[src/rtl/data_recv_if.sv]
// Byte-in / FIFO-write bundle for the receive framer.
// master is the framer side; slave is the UART/FIFO environment side.
interface data_recv_if;
  logic [7:0] iData;
  logic       iNewData;
  logic       full;
  logic [7:0] oData;
  logic       oWrclk;
  logic       oFrameDone;
  logic       oTimeout;
  logic       oOverrun;
  logic       oBusy;

  modport master (
    input  iData, iNewData, full,
    output oData, oWrclk, oFrameDone, oTimeout, oOverrun, oBusy
  );

  modport slave (
    output iData, iNewData, full,
    input  oData, oWrclk, oFrameDone, oTimeout, oOverrun, oBusy
  );
endinterface

[src/rtl/data_recv.sv]
// Receive framer: moves UART bytes into the FIFO, counts them into N-byte
// frames, aborts a stalled partial frame after TIMEOUT idle cycles.
module data_recv #(
  parameter int N       = 32,
  parameter int TIMEOUT = 50000
) (
  input  logic         clk,
  input  logic         rst,
  data_recv_if.master  bus
);

  typedef enum logic [1:0] {
    IDLE  = 2'd0,
    LATCH = 2'd1,
    WRITE = 2'd2,
    DONE  = 2'd3
  } state_t;

  localparam int          TW     = $clog2(TIMEOUT + 1);
  localparam logic [9:0]  N_VAL  = 10'(N);
  localparam logic [TW-1:0] TO_MAX = TW'(TIMEOUT);

  state_t          state_r;
  state_t          state_s;
  logic [9:0]      cnt_r;
  logic [9:0]      cnt_inc_s;
  logic [TW-1:0]   to_cnt_r;
  logic [7:0]      cur_r;
  logic [7:0]      pend_data_r;
  logic            pend_valid_r;
  logic            take_pend_s;
  logic            take_new_s;
  logic            counting_s;
  logic            fire_s;
  logic            drop_s;
  logic [7:0]      data_r;
  logic            wrclk_r;
  logic            frame_done_r;
  logic            timeout_r;
  logic            overrun_r;
  logic            busy_r;

  assign cnt_inc_s  = cnt_r + 10'd1;
  // A new strobe in IDLE means the timer is about to be cleared by LATCH entry.
  assign counting_s = (state_r == IDLE) && (cnt_r != 10'd0) && (cnt_r < N_VAL)
                      && !pend_valid_r && !bus.iNewData;
  assign fire_s     = counting_s && (to_cnt_r == TO_MAX);
  assign drop_s     = bus.iNewData && (state_r != IDLE) && pend_valid_r;

  // State register
  always_ff @(posedge clk) begin
    if (!rst) begin
      state_r <= IDLE;
    end else begin
      state_r <= state_s;
    end
  end

  // Next-state and byte-source selection
  always_comb begin
    state_s     = state_r;
    take_pend_s = 1'b0;
    take_new_s  = 1'b0;
    case (state_r)
      IDLE: begin
        if (pend_valid_r) begin
          state_s     = LATCH;
          take_pend_s = 1'b1;
        end else if (bus.iNewData) begin
          state_s    = LATCH;
          take_new_s = 1'b1;
        end else begin
          state_s = IDLE;
        end
      end
      LATCH: state_s = WRITE;
      WRITE: begin
        if (cnt_inc_s == N_VAL) begin
          state_s = DONE;
        end else begin
          state_s = IDLE;
        end
      end
      DONE:    state_s = IDLE;
      default: state_s = IDLE;
    endcase
  end

  // One-entry pending buffer for bytes that arrive while a byte is in flight
  always_ff @(posedge clk) begin
    if (!rst) begin
      pend_valid_r <= 1'b0;
      pend_data_r  <= 8'h00;
    end else if ((state_r == IDLE) && pend_valid_r) begin
      pend_valid_r <= bus.iNewData;
      if (bus.iNewData) begin
        pend_data_r <= bus.iData;
      end
    end else if ((state_r != IDLE) && bus.iNewData && !pend_valid_r) begin
      pend_valid_r <= 1'b1;
      pend_data_r  <= bus.iData;
    end
  end

  // Datapath, frame counter, inter-byte timer and registered outputs
  always_ff @(posedge clk) begin
    if (!rst) begin
      cur_r        <= 8'h00;
      data_r       <= 8'h00;
      wrclk_r      <= 1'b0;
      frame_done_r <= 1'b0;
      timeout_r    <= 1'b0;
      overrun_r    <= 1'b0;
      busy_r       <= 1'b0;
      cnt_r        <= 10'd0;
      to_cnt_r     <= {TW{1'b0}};
    end else begin
      wrclk_r      <= (state_r == LATCH) && !bus.full;
      frame_done_r <= (state_r == WRITE) && (cnt_inc_s == N_VAL);
      timeout_r    <= fire_s;
      busy_r       <= (cnt_r != 10'd0);
      if (take_pend_s) begin
        cur_r <= pend_data_r;
      end else if (take_new_s) begin
        cur_r <= bus.iData;
      end
      if (state_r == LATCH) begin
        data_r <= cur_r;
      end
      if (((state_r == LATCH) && bus.full) || drop_s) begin
        overrun_r <= 1'b1;
      end
      // A byte dropped at a full FIFO still counts toward the frame.
      if (state_r == WRITE) begin
        cnt_r <= cnt_inc_s;
      end else if ((state_r == DONE) || fire_s) begin
        cnt_r <= 10'd0;
      end
      if (counting_s) begin
        if (to_cnt_r != TO_MAX) begin
          to_cnt_r <= to_cnt_r + TW'(1);
        end
      end else begin
        to_cnt_r <= {TW{1'b0}};
      end
    end
  end

  assign bus.oData      = data_r;
  assign bus.oWrclk     = wrclk_r;
  assign bus.oFrameDone = frame_done_r;
  assign bus.oTimeout   = timeout_r;
  assign bus.oOverrun   = overrun_r;
  assign bus.oBusy      = busy_r;

endmodule

[src/flat_wrapper.sv]
// flat-port wrapper written by rule: the top's interface ports become plain ports
module data_recv_flat 
#(
  parameter int N       = 32,
  parameter int TIMEOUT = 50000
)
  (clk, rst, bus_iData, bus_iNewData, bus_full, bus_oData, bus_oWrclk, bus_oFrameDone, bus_oTimeout, bus_oOverrun, bus_oBusy);
  data_recv_if bus_i ();
  input  logic clk;
  input  logic rst;
  input wire logic [$bits(bus_i.iData)-1:0] bus_iData;
  input wire logic [$bits(bus_i.iNewData)-1:0] bus_iNewData;
  input wire logic [$bits(bus_i.full)-1:0] bus_full;
  output wire logic [$bits(bus_i.oData)-1:0] bus_oData;
  output wire logic [$bits(bus_i.oWrclk)-1:0] bus_oWrclk;
  output wire logic [$bits(bus_i.oFrameDone)-1:0] bus_oFrameDone;
  output wire logic [$bits(bus_i.oTimeout)-1:0] bus_oTimeout;
  output wire logic [$bits(bus_i.oOverrun)-1:0] bus_oOverrun;
  output wire logic [$bits(bus_i.oBusy)-1:0] bus_oBusy;
  assign bus_i.iData = bus_iData;
  assign bus_i.iNewData = bus_iNewData;
  assign bus_i.full = bus_full;
  assign bus_oData = bus_i.oData;
  assign bus_oWrclk = bus_i.oWrclk;
  assign bus_oFrameDone = bus_i.oFrameDone;
  assign bus_oTimeout = bus_i.oTimeout;
  assign bus_oOverrun = bus_i.oOverrun;
  assign bus_oBusy = bus_i.oBusy;
  data_recv #(.N(N), .TIMEOUT(TIMEOUT)) u_core (.clk(clk), .rst(rst), .bus(bus_i));
endmodule
[config.mk]
export PLATFORM = ihp-sg13g2
export DESIGN_NAME = data_recv_flat
export DESIGN_NICKNAME = d
export VERILOG_FILES = /design/src/rtl/data_recv_if.sv /design/src/rtl/data_recv.sv /design/src/flat_wrapper.sv
export SDC_FILE = /design/constraint.sdc
export NUM_CORES = 1
export LEC_CHECK = 0
export BUFFER_PORTS_ARGS = -buffer_cell sg13g2_buf_4
export CORE_UTILIZATION = 60
export CTS_BUF_LIST = sg13g2_buf_2
export CTS_CLUSTER_DIAMETER = 80
export DETAILED_ROUTE_END_ITERATION = 10
export PLACE_DENSITY = 0.83
export SLEW_MARGIN = 40
export SYNTH_ARGS = -nofsm -noshare
export SYNTH_HDL_FRONTEND = slang
export SYNTH_SLANG_ARGS = --single-unit
[constraint.sdc]
create_clock -name clk -period 1.8 [get_ports clk]
set_input_delay 0.18 -clock clk [delete_from_list [all_inputs] [get_ports clk]]
set_output_delay 0.18 -clock clk [all_outputs]
set_load 0.005 [all_outputs]
# After elaboration in Yosys (flattened, before gate mapping)
# Index checks and enable logic that the tools add are counted.
[totals]
wordCells = 65
regBits = 58
[classes]
n_mux = 18
add_sub_neg = 2
n_eq_ne = 7
reduce_logical = 25
magnitude_cmp = 1
[op_table]
columns = ["operator", "n"]
rows = [
  ["8-bit 2-to-1 mux", 5],
  ["10-bit 2-to-1 mux", 2],
  ["16-bit by 1-bit adder with 16-bit output (second input constant)", 1],
  ["16-bit equality test (second input constant)", 1],
  ["16-bit != test (second input constant)", 1],
  ["1-bit logical AND", 12],
  ["10-bit by 1-bit adder with 10-bit output (second input constant)", 1],
  ["10-bit by 6-bit equality test with 1-bit output (second input constant)", 1],
  ["10-bit by 6-bit less-than comparator with 1-bit output (second input constant)", 1],
  ["10-bit nonzero test", 1],
  ["1-bit 2-to-1 mux", 8],
  ["2-bit one-hot mux with 4 select lines", 1],
  ["2-bit nonzero test", 4],
  ["2-bit equality test (second input constant)", 2],
  ["2-bit 2-to-1 mux", 2],
  ["2-bit AND reduction", 2],
  ["1-bit logical NOT", 3],
  ["2-bit by 1-bit equality test with 1-bit output (second input constant)", 1],
  ["2-bit logical NOT", 1],
  ["1-bit logical OR", 2],
  ["2-bit != test (second input constant)", 1],
]

# Logic depth before layout (Yosys ltp)
# Gate-level depths: netlist (run 1).
[logic_depth]
word_depth = 9
ltp_mapped = 7
depth_no_buf = 5

# Worst setup path after synthesis (run 1)
# OpenSTA, ideal clock, no wires.
[synth_timing]
kind = "reg2reg"
start = "register u_core.cnt_r[6]"
end = "register u_core.to_cnt_r[15]"
stages_incl_launch_ff = 7
period_less_slack_ps = 1078
t_arrival_ps = 958
required_time_ps = 1680
setup_slack_ps = 722
path_buffers = 1
path_cell_list = "dfrbpq_1 > nor4_2 > nand2_2 > nor4_2 > nand2_2 > buf_8 > nor2_2"
[synth_between]
elab_chain_cells = 6
[synth_lines]
columns = ["element", "line", "source"]
rows = [
  ["start, declared", "data_recv.sv:25", "logic [9:0] cnt_r;"],
  ["start signal, assigned", "data_recv.sv:135", "cnt_r <= cnt_inc_s;"],
  ["parallel branches: the longest is 2 deep, another holds 10-bit by 6-bit less-than comparator with 1-bit output", "-", ""],
  ["1-bit logical AND (*)", "data_recv.sv:45", "assign counting_s = (state_r == IDLE) && (cnt_r != 10'd0) && (cnt_r < N_VAL)"],
  ["1-bit logical AND (*) (2 in series)", "data_recv.sv:46", "&& !pend_valid_r && !bus.iNewData;"],
  ["2-bit AND reduction (no line) (*)", "-", ""],
  ["end signal, assigned", "data_recv.sv:116", "to_cnt_r <= {TW{1'b0}};"],
  ["end signal, assigned", "data_recv.sv:141", "to_cnt_r <= to_cnt_r + TW'(1);"],
  ["end signal, assigned", "data_recv.sv:144", "to_cnt_r <= {TW{1'b0}};"],
  ["end, declared", "data_recv.sv:27", "logic [TW-1:0] to_cnt_r;"],
]
# Every way passes the cells marked *.
# A chain may end at the register's enable or synchronous reset.

# Worst setup path after layout (run 1)
[layout_timing]
start = "register u_core.cnt_r[6]"
end = "register u_core.to_cnt_r[12]"
# Same word-level chain as after synthesis.

==> impl_metrics.tcl, run 1 <==
set metrics [dict create \
    status "complete, but fails checks" \
    failed_checks "fanout limit" \
    htree_num_levels 4 \
    regArea_sq_um 2840 \
    multi_input_area_sq_um 2160 \
    drv_slew 0 \
    min_path_type "primary input to flop" \
    skew_ps 13.9 \
    muxShareOfSynthArea 0.0281 \
    setup_violations 0 \
    grt_pass1_vias 2210 \
    irDropWorstVdd_mv 6.71 \
    taps 0 \
    cp_max_fo 8 \
    power.density_nw_per_um2 401 \
    yosys_register_bits 58 \
    first_iter_violations 127 \
    cts_tree "built" \
    path_cells "nor4_2 -> nand2_2 -> nor4_2 -> nand2_2 -> buf_1 -> nor2_2" \
    grt_first_pass_wirelength_mm 12.7 \
    start_util 0.618 \
    setup_tns_ps 0 \
    cts_post_setup_buffers_inserted 0 \
    max_slew_margin 0.887 \
    final_cells 406 \
    synth_area_sq_um 5170 \
    period_share 0.704 \
    seq_area_frac_synth 0.550 \
    synth-xor-area-share 0.0478 \
    synth_common_cells "58 x dfrbpq_1, 26 x nand2_1, 25 x o21ai_1" \
    drv_fanout 1 \
    routed_wl_mm 7.67 \
    nNetsFinal 414 \
    io_pins 25 \
    n_fill_cell 403 \
    vias 2181 \
    dr.pass1.iters 4 \
    arrival_ps 1460 \
    timing.hold.ws_ps 117 \
    synth_comb_area_leader "simple AND/OR/NAND/NOR gates" \
    crit_slowest_cell "nor4_2" \
    cts-buffers-inserted 17 \
    clock-sinks 58 \
    antenna_left 0 \
    maxCapViolCount 0 \
    synth_largest_area_cell "dfrbpq_1" \
    yosys_warnings 1 \
    core_area_sq_um 8360 \
    port_buffers 24 \
    leakage_nw 166 \
    crit_required_ps 1990 \
    drc 0 \
    fin_crit_ps 1270 \
    start_kind "flop" \
    clock_path_buffers 2 \
    cts-root-buf "buf_2" \
    synth_simple_gate_area_share 0.235 \
    antenna_found_initial 0 \
    dp.cells 381 \
    die_w_um 128 \
    rsz0062_at_grt "no" \
    die_area_sq_um 16300 \
    final-hold-violation-count 0 \
    synth.top_cell.area_share 0.550 \
    syn_to_final_growth_pct 19.0 \
    grt_max_degree 17 \
    path_buf_inv 1 \
    drive_above_1_share 0.145 \
    antenna_cells 0 \
    yosysUniqueCellTypes 30 \
    synth_cells 297 \
    synth_area_leaders "dfrbpq_1 55%, o21ai_1 4.4%, a21oi_1 4.2%" \
    worst_slack_ps 533 \
    finalPower_w 0.00246 \
    grt-ovfl-total 0 \
    worst_pin_slew_ps 283 \
    synth_most_common_cell "dfrbpq_1" \
    path_delay_family "simple AND/OR/NAND/NOR gates" \
    clk_latency_ps 320 \
    fp.dieH_um 128 \
    slowest_delay_ps 230 \
    setup.worst_path.end_class "flop" \
    synth_compound_area_frac 0.106 \
    rows 24 \
    syn_avg_cell_area_sq_um 17.4 \
    track_usage 0.0705 \
    worstSetupPathType "flop to flop" \
    wl_per_cell_um 18.9 \
    dp_hpwl_mm 5.87 \
    synthFlopType "dfrbpq_1" \
    max_freq_mhz 789 \
    place.gp.congestion 0.453 \
    clk_transition_reported_paths_ps 50 \
    dp_slack_ps 558 \
    vias_per_cell 5.37 \
]
## repair_timing
item / 4_1_cts / 5_1_grt
hold endpoints to repair: 1 / 1
hold buffers: 1 / 1
resized for setup: 0 / 0
setup endpoints to repair: 0 / 0
## cells in the final DEF (no fill, tap or decap), types with 6 or more instances in the layout
cell	instances
dfrbpq_1	58
tiehi	58
nand2_1	26
o21ai_1	25
nor2_1	24
a21oi_1	24
buf_4	24
nand2b_1	19
buf_2	17
inv_1	16
buf_1	15
nor2_2	12
and2_1	12
xor2_1	11
nand4_1	8
mux2_1	8
nor3_1	7
nor2b_1	6
nand3_1	6
xnor2_1	6
## power by group
part / total [W] / switching [W] / internal (W)
Combinational: 0.000167 / 0.0000901 / 0.0000773
Sequential: 0.00181 / 0.0000172 / 0.00179
Clock: 0.000485 / 0.000292 / 0.000192
Total: 0.00246 / 0.000400 / 0.00206
## per-layer routing
| metal | global-route usage | routed length [um] |
|---|---|---|
| Metal4 | 0 | 98 |
| Metal2 | 0.186 | 4400 |
| Metal5 | 0 | 0 |
| Metal3 | 0.106 | 3170 |
## logic make-up after synthesis
logic type,after synthesis
simple gates,133
compound gates,58
flops,58
buf+inv,22
xor+xnor,17
mux,8
other cells,1
## worst paths after layout
check	start	endpoint	slack, ps	cells after the start
min reg2reg	u_core.cur_r[5]$_SDFFE_PN0P_	u_core.bus.oData[5]$_SDFFE_PN0P_	300	2
max	u_core.cnt_r[6]$_SDFFE_PN0P_	u_core.to_cnt_r[12]$_SDFFE_PN0P_	530	6
min	bus_iNewData	u_core.pend_valid_r$_SDFFE_PN0P_	120	4
max reg2reg	u_core.cnt_r[6]$_SDFFE_PN0P_	u_core.to_cnt_r[12]$_SDFFE_PN0P_	530	6
## per-stage QoR
stage	util	cell area, sq um
2_1_floorplan	-	5580
3_3_place_gp	0.709	5930
3_5_place_dp	0.709	5930
4_1_cts	0.734	6130
5_1_grt	0.735	6150
6_report	0.735	6150
## cell type report
| type | instances | area share |
|---|---|---|
| Clock inverter | 6 | 0.00531 |
| Clock buffer | 17 | 0.0251 |
| Sequential cell | 58 | 0.462 |
| Tie cell | 58 | 0.0685 |
| Multi-Input combinational cell | 216 | 0.351 |
| Inverter | 10 | 0.00885 |
| Timing Repair Buffer | 41 | 0.0797 |
## registers in the layout, summed over array words and instances (netlist names), 2 cells and up
register	cells
u_core.to_cnt_r	16
u_core.cnt_r	10
u_core.bus.oData	8
u_core.cur_r	8
u_core.pend_data_r	8
u_core.state_r	2
## worst reg2reg max path: stages, from the launching register on
cell	delay, ps
dfrbpq_1	220
nor4_2	230
nand2_2	100
nor4_2	200
nand2_2	100
buf_1	200
nor2_2	90
No activity file was read; power rests on OpenSTA's default activity.
==> inputs of run 2 (changes only) <==
==> constraint.sdc (replaced) <==
create_clock -name clk -period 1.23 [get_ports clk]
set_input_delay 0.123 -clock clk [delete_from_list [all_inputs] [get_ports clk]]
set_output_delay 0.123 -clock clk [all_outputs]
set_load 0.005 [all_outputs]
==> run 2 against run 1 <==
The flow still finishes with violations (fanout limit). Sequential power up 46%. Critical path depth shrank 1. Worst hold slack worse by 56 ps. Global-route usage is 0.13 points higher. Flip-flop and latch count unchanged. Combinational power rose by 49%. Critical path type unchanged. Largest cell class unchanged. Largest power group unchanged. Highest routed layer unchanged.
==> impl_metrics.tcl, run 2 (synthesis results as in run 1) <==
set metrics [dict create \
    clock_path_buffers 2 \
    leakage_nw 162 \
    fin_crit_ps 1150 \
    path_cells "nand4_1 -> nor2_1 -> a21oi_1 -> o21ai_1 -> a21oi_1" \
    mostFrequentLayoutCells "58 x tiehi, 56 x dfrbpq_1, 26 x nand2_1, 26 x buf_4, 25 x o21ai_1" \
    vias 2206 \
    r2r-end "u_core.cnt_r[9]$_SDFFE_PN0P_" \
    rsz0062_at_grt "yes" \
    syn_to_final_growth_pct 21.2 \
    slowest_delay_ps 260 \
    drive_above_1_share 0.161 \
    period_share 0.935 \
    final_common_cell "tiehi" \
    port_buffers 24 \
    core_area_sq_um 8360 \
    clk_transition_reported_paths_ps 50 \
    grt_first_pass_wirelength_mm 12.8 \
    hold_path_end "u_core.pend_valid_r$_SDFFE_PN0P_" \
    switching_share 0.164 \
    whs_path_depth 4 \
    irDropWorstVdd_mv 4.24 \
    max_freq_mhz 870 \
    setup.worst_path.end_class "flop" \
    first_iter_violations 131 \
    dp_hpwl_mm 5.97 \
    p_switching_w 0.000591 \
    failed_checks "fanout limit" \
    worst_pin_slew_ps 279 \
    track_usage 0.0718 \
    io_pins 25 \
    arrival_ps 1340 \
    crit_slowest_cell "dfrbpq_1" \
    worstRegToRegCells 5 \
    max_slew_margin 0.889 \
    place.gp.congestion 0.453 \
    cts-buffers-inserted 17 \
    p_comb_frac 0.069 \
    fp.dieH_um 128 \
    grt_pass1_vias 2248 \
    start_kind "flop" \
    taps 0 \
    htree_num_levels 4 \
    grt_max_degree 17 \
    min_path_type "primary input to flop" \
    crit_required_ps 1420 \
    regArea_sq_um 2840 \
    dr.pass1.iters 4 \
    cts_tree "built" \
    r2r-start "u_core.cnt_r[0]$_SDFFE_PN0P_" \
    antenna_cells 0 \
    antenna_found_initial 0 \
    clock-sinks 58 \
    top_register "u_core.to_cnt_r" \
    largest_register_ffs 16 \
    hp-start "bus_iNewData" \
    clkPwrFrac 0.198 \
    vias_per_cell 5.30 \
    rows 24 \
    timing.hold.ws_ps 60.6 \
    start_util 0.618 \
    clk_latency_ps 320 \
    worstSetupPathType "flop to flop" \
    die_w_um 128 \
    setup_tns_ps 0 \
    drc 0 \
    grt-ovfl-total 0 \
    multi_input_area_sq_um 2180 \
    n_fill_cell 374 \
    wl_per_cell_um 19.0 \
    seq_power_share 0.733 \
    drv_fanout 1 \
    setup_violations 0 \
    nNetsFinal 424 \
    final-hold-violation-count 0 \
    finalPower_w 0.00361 \
    maxCapViolCount 0 \
    die_area_sq_um 16300 \
    routed_wl_mm 7.89 \
    status "complete, but fails checks" \
    cts-root-buf "buf_2" \
    skew_ps 11.6 \
    reg2reg_setup_slack_ps 80 \
    cp_max_fo 7 \
    power.density_nw_per_um2 577 \
    top_regs "u_core.to_cnt_r (16), u_core.cnt_r (10)" \
    drv_slew 0 \
    path_common_cell "a21oi_1" \
    antenna_left 0 \
    p_int_w 0.00302 \
]
## run 2: worst max-delay path by stage
stage	start	to	slack [ps]	cells after the start
finish	u_core.cnt_r[0]$_SDFFE_PN0P_	u_core.cnt_r[9]$_SDFFE_PN0P_	80	5
detailed placement	u_core.cnt_r[6]$_SDFFE_PN0P_	u_core.to_cnt_r[14]$_SDFFE_PN0P_	-20	6
CTS	u_core.cnt_r[7]$_SDFFE_PN0P_	u_core.to_cnt_r[14]$_SDFFE_PN0P_	30	7
floorplan	u_core.cnt_r[6]$_SDFFE_PN0P_	u_core.to_cnt_r[15]$_SDFFE_PN0P_	150	6
global placement	u_core.cnt_r[6]$_SDFFE_PN0P_	u_core.to_cnt_r[12]$_SDFFE_PN0P_	80	6
global route	u_core.cnt_r[0]$_SDFFE_PN0P_	u_core.cnt_r[9]$_SDFFE_PN0P_	-30	5
## run 2: layer usage
metal,GRT usage,up-vias,routed length (um)
Metal5,0,-,0
Metal3,0.104,53,3070
Metal4,0.000293,0,260
Metal2,0.194,931,4560
Metal1,-,1222,-
## run 2: timing repair
action	in CTS	in global routing
hold buffers	2	0
endpoints found under the setup margin	17	19
endpoints found under the hold margin	2	0
setup buffers	1	2
pin swaps	1	1
gates resized for setup	1	6
## run 2: power by group through the flow
stage / registers (W) / logic [W] / clock network [W]
floorplan: 0.00268 / 0.000167 / 0
global placement: 0.00269 / 0.000233 / 0
detailed placement: 0.00269 / 0.000238 / 0
CTS: 0.00265 / 0.000246 / 0.000728
global route: 0.00265 / 0.000279 / 0.000820
finish: 0.00265 / 0.000249 / 0.000714
## run 2: critical path, delay by kind of cell (launching register included)
family | cells | cell delay [ps]
AND/OR/NAND/NOR | 2 | 450
AO/OA/AOI/OAI | 3 | 320
flip-flops | 1 | 260
## run 2: area by class of cell
class	instances	area share
clock inverter	6	0.00522
multi-input combinational	216	0.347
tie	58	0.0672
timing repair buffer	51	0.0924
clock buffer	17	0.0246
inverter	10	0.00869
sequential	58	0.454
## run 2: stage by stage
stage | instance area [sq um] | utilization | std cells | worst slack (ps)
floorplan | 5580 | - | 354 | 152
global placement | 5980 | 0.716 | 388 | 78.3
detailed placement | 5980 | 0.716 | 388 | -20.8
CTS | 6220 | 0.744 | 414 | 30.3
global route | 6260 | 0.749 | 416 | -30.5
finish | 6260 | 0.749 | 416 | 80.6
==> inputs of run 3 (changes only) <==
--- a/config.mk
+++ b/config.mk
@@ -11,6 +11,7 @@
 export CTS_CLUSTER_DIAMETER = 80
 export DETAILED_ROUTE_END_ITERATION = 10
 export PLACE_DENSITY = 0.83
+export REMOVE_ABC_BUFFERS = 1
 export SLEW_MARGIN = 40
 export SYNTH_ARGS = -nofsm -noshare
 export SYNTH_HDL_FRONTEND = slang
==> run 3 against run 2 <==
The run still ends with fanout limit unresolved. Combinational power rose by 2%. Via count rose by 4.1%. Maximum frequency fell by 2.8%. Largest power group unchanged. Core utilization rose by 0.48 points. Clock power fell by 1%. Final area rose by 0.64%. Clock skew barely moved. Cell count rose by 1.9%. Flip-flop and latch count did not move. Setup slack got worse by 33 ps. Critical path depth rose by 1.
==> impl_metrics.tcl, run 3 (synthesis results as in run 1) <==
set metrics [dict create \
    core_area_sq_um 8360 \
    path_depth 6 \
    setup_tns_ps 0 \
    largest_register_ffs 16 \
    path_delay_family "simple AND/OR/NAND/NOR gates" \
    drv_fanout 1 \
    grt_pass1_vias 2310 \
    maxCapViolCount 0 \
    final-hold-violation-count 0 \
    worst_slack_ps 47.6 \
    antenna_found_initial 0 \
    place.gp.congestion 0.463 \
    rows 24 \
    top_regs "u_core.to_cnt_r (16), u_core.cnt_r (10)" \
    cts_tree "built" \
    die_w_um 128 \
    irDropWorstVdd_mv 4.84 \
    r2r-start "u_core.cnt_r[7]$_SDFFE_PN0P_" \
    path_common_cell "nor4_2" \
    setup.worst_path.end_class "flop" \
    mostFrequentLayoutCells "58 x dfrbpq_1, 58 x tiehi, 29 x buf_1, 26 x nand2_1, 25 x o21ai_1" \
    top_register "u_core.to_cnt_r" \
    crit_required_ps 1430 \
    whs_path_depth 3 \
    taps 0 \
    start_util 0.618 \
    leakage_nw 162 \
    worst_pin_slew_ps 287 \
    cts-root-buf "buf_2" \
    clk_transition_reported_paths_ps 50 \
    grt_first_pass_wirelength_mm 13.0 \
    fp.dieH_um 128 \
    setup_violations 0 \
    endpoint "u_core.cnt_r[2]$_SDFFE_PN0P_" \
    grt_max_degree 17 \
    track_usage 0.0730 \
    dpl-instance-area_sq_um 6000 \
    min_path_type "primary input to flop" \
    io_pins 25 \
    n_fill_cell 362 \
    crit_slowest_cell "dfrbpq_1" \
    drv_slew 0 \
    r2r-end "u_core.cnt_r[2]$_SDFFE_PN0P_" \
    power.density_nw_per_um2 573 \
    design_area_sq_um 6300 \
    arrival_ps 1380 \
    worstSetupPathType "flop to flop" \
    cp_max_fo 4 \
    max_freq_mhz 846 \
    clock_path_buffers 2 \
    dp_slack_ps 34.2 \
    port_buffers 24 \
    fin_crit_ps 1180 \
    status "complete, but fails checks" \
    htree_num_levels 4 \
    dp_hpwl_mm 5.97 \
    nNetsFinal 432 \
    vias 2296 \
    vias_per_cell 5.42 \
    syn_to_final_growth_pct 22.0 \
    antenna_cells 0 \
    dr.pass1.iters 4 \
    worstRegToRegCells 6 \
    finalPower_w 0.00361 \
    first_iter_violations 143 \
    die_area_sq_um 16300 \
    clk_latency_ps 310 \
    drc 0 \
    start_kind "flop" \
    cts-buffers-inserted 17 \
    path_buf_inv 1 \
    final_cells 424 \
    skew_ps 11.2 \
    antenna_left 0 \
    max_slew_margin 0.885 \
    grt-ovfl-total 0 \
    slowest_delay_ps 230 \
    reg2reg_setup_slack_ps 50 \
    wl_per_cell_um 19.1 \
    crit_start "u_core.cnt_r[7]$_SDFFE_PN0P_" \
    path_cells "nor4_2 -> nand2_2 -> nor4_2 -> buf_1 -> a21oi_1 -> a21o_1" \
    dp.cells 390 \
    drive_above_1_share 0.153 \
    clock-sinks 58 \
    routed_wl_mm 8.10 \
    period_share 0.961 \
    failed_checks "fanout limit" \
]
[run 3: changes by cell type in the layout (fill, tap and decap cells not counted), moves of 2 or more]
| cell | change |
|---|---|
| buf_1 | +7 |
| buf_2 | +3 |
| buf_4 | -2 |
| dfrbpq_1 | +2 |
| dfrbpq_2 | -2 |
[run 3: metrics by stage]
step | hold slack, ps | util
after floorplan | 181 | -
after detailed placement | 276 | 0.717
after global placement | 268 | 0.717
after CTS | 62.9 | 0.744
after global routing | 27.3 | 0.754
final | 76.6 | 0.754
[run 3: area by class of cell]
cell class	count	area [sq um]	area share
Clock buffer	17	154	0.0245
Clock inverter	6	32.7	0.00518
Sequential cell	58	2840	0.451
Timing Repair Buffer	59	628	0.0996
Inverter	10	54.4	0.00864
Tie cell	58	421	0.0668
Multi-Input combinational cell	216	2170	0.344
[run 3: worst reg2reg max path, delay by kind of cell (launching register included)]
family,cells,stage delay [ps]
AO/OA/AOI/OAI,2,240
flip-flops,1,230
AND/OR/NAND/NOR,3,470
buffers and inverters,1,130
[run 3: worst min-delay path by stage]
stage	start	end	slack, ps
after global placement	bus_full	u_core.bus.oWrclk$_SDFF_PN0_	270
after detailed placement	bus_full	u_core.bus.oWrclk$_SDFF_PN0_	280
after floorplan	bus_full	u_core.bus.oWrclk$_SDFF_PN0_	180
after global routing	bus_iData[1]	u_core.pend_data_r[1]$_SDFFE_PN0P_	30
final	bus_iData[1]	u_core.pend_data_r[1]$_SDFFE_PN0P_	80
after CTS	bus_iData[1]	u_core.pend_data_r[1]$_SDFFE_PN0P_	60
[run 3: repair_timing]
item	in CTS	in global routing
hold buffers	2	0
resized for setup	0	2
setup buffers	0	9
setup endpoints to repair	0	22
hold endpoints to repair	3	0
[run 3: per-layer routing]
metal,wire length (um),global-route usage,part of all wire,vias up
Metal1,-,-,-,1237
Metal3,3420,0.114,0.42,35
Metal5,0,0,0,-
Metal4,152,0,0.019,0
Metal2,4530,0.187,0.56,1024
[run 3: report_power, final]
| part | switching [W] | internal (W) |
|---|---|---|
| combinational | 0.000138 | 0.000117 |
| sequential | 0.0000277 | 0.00262 |
| clock | 0.000424 | 0.000282 |
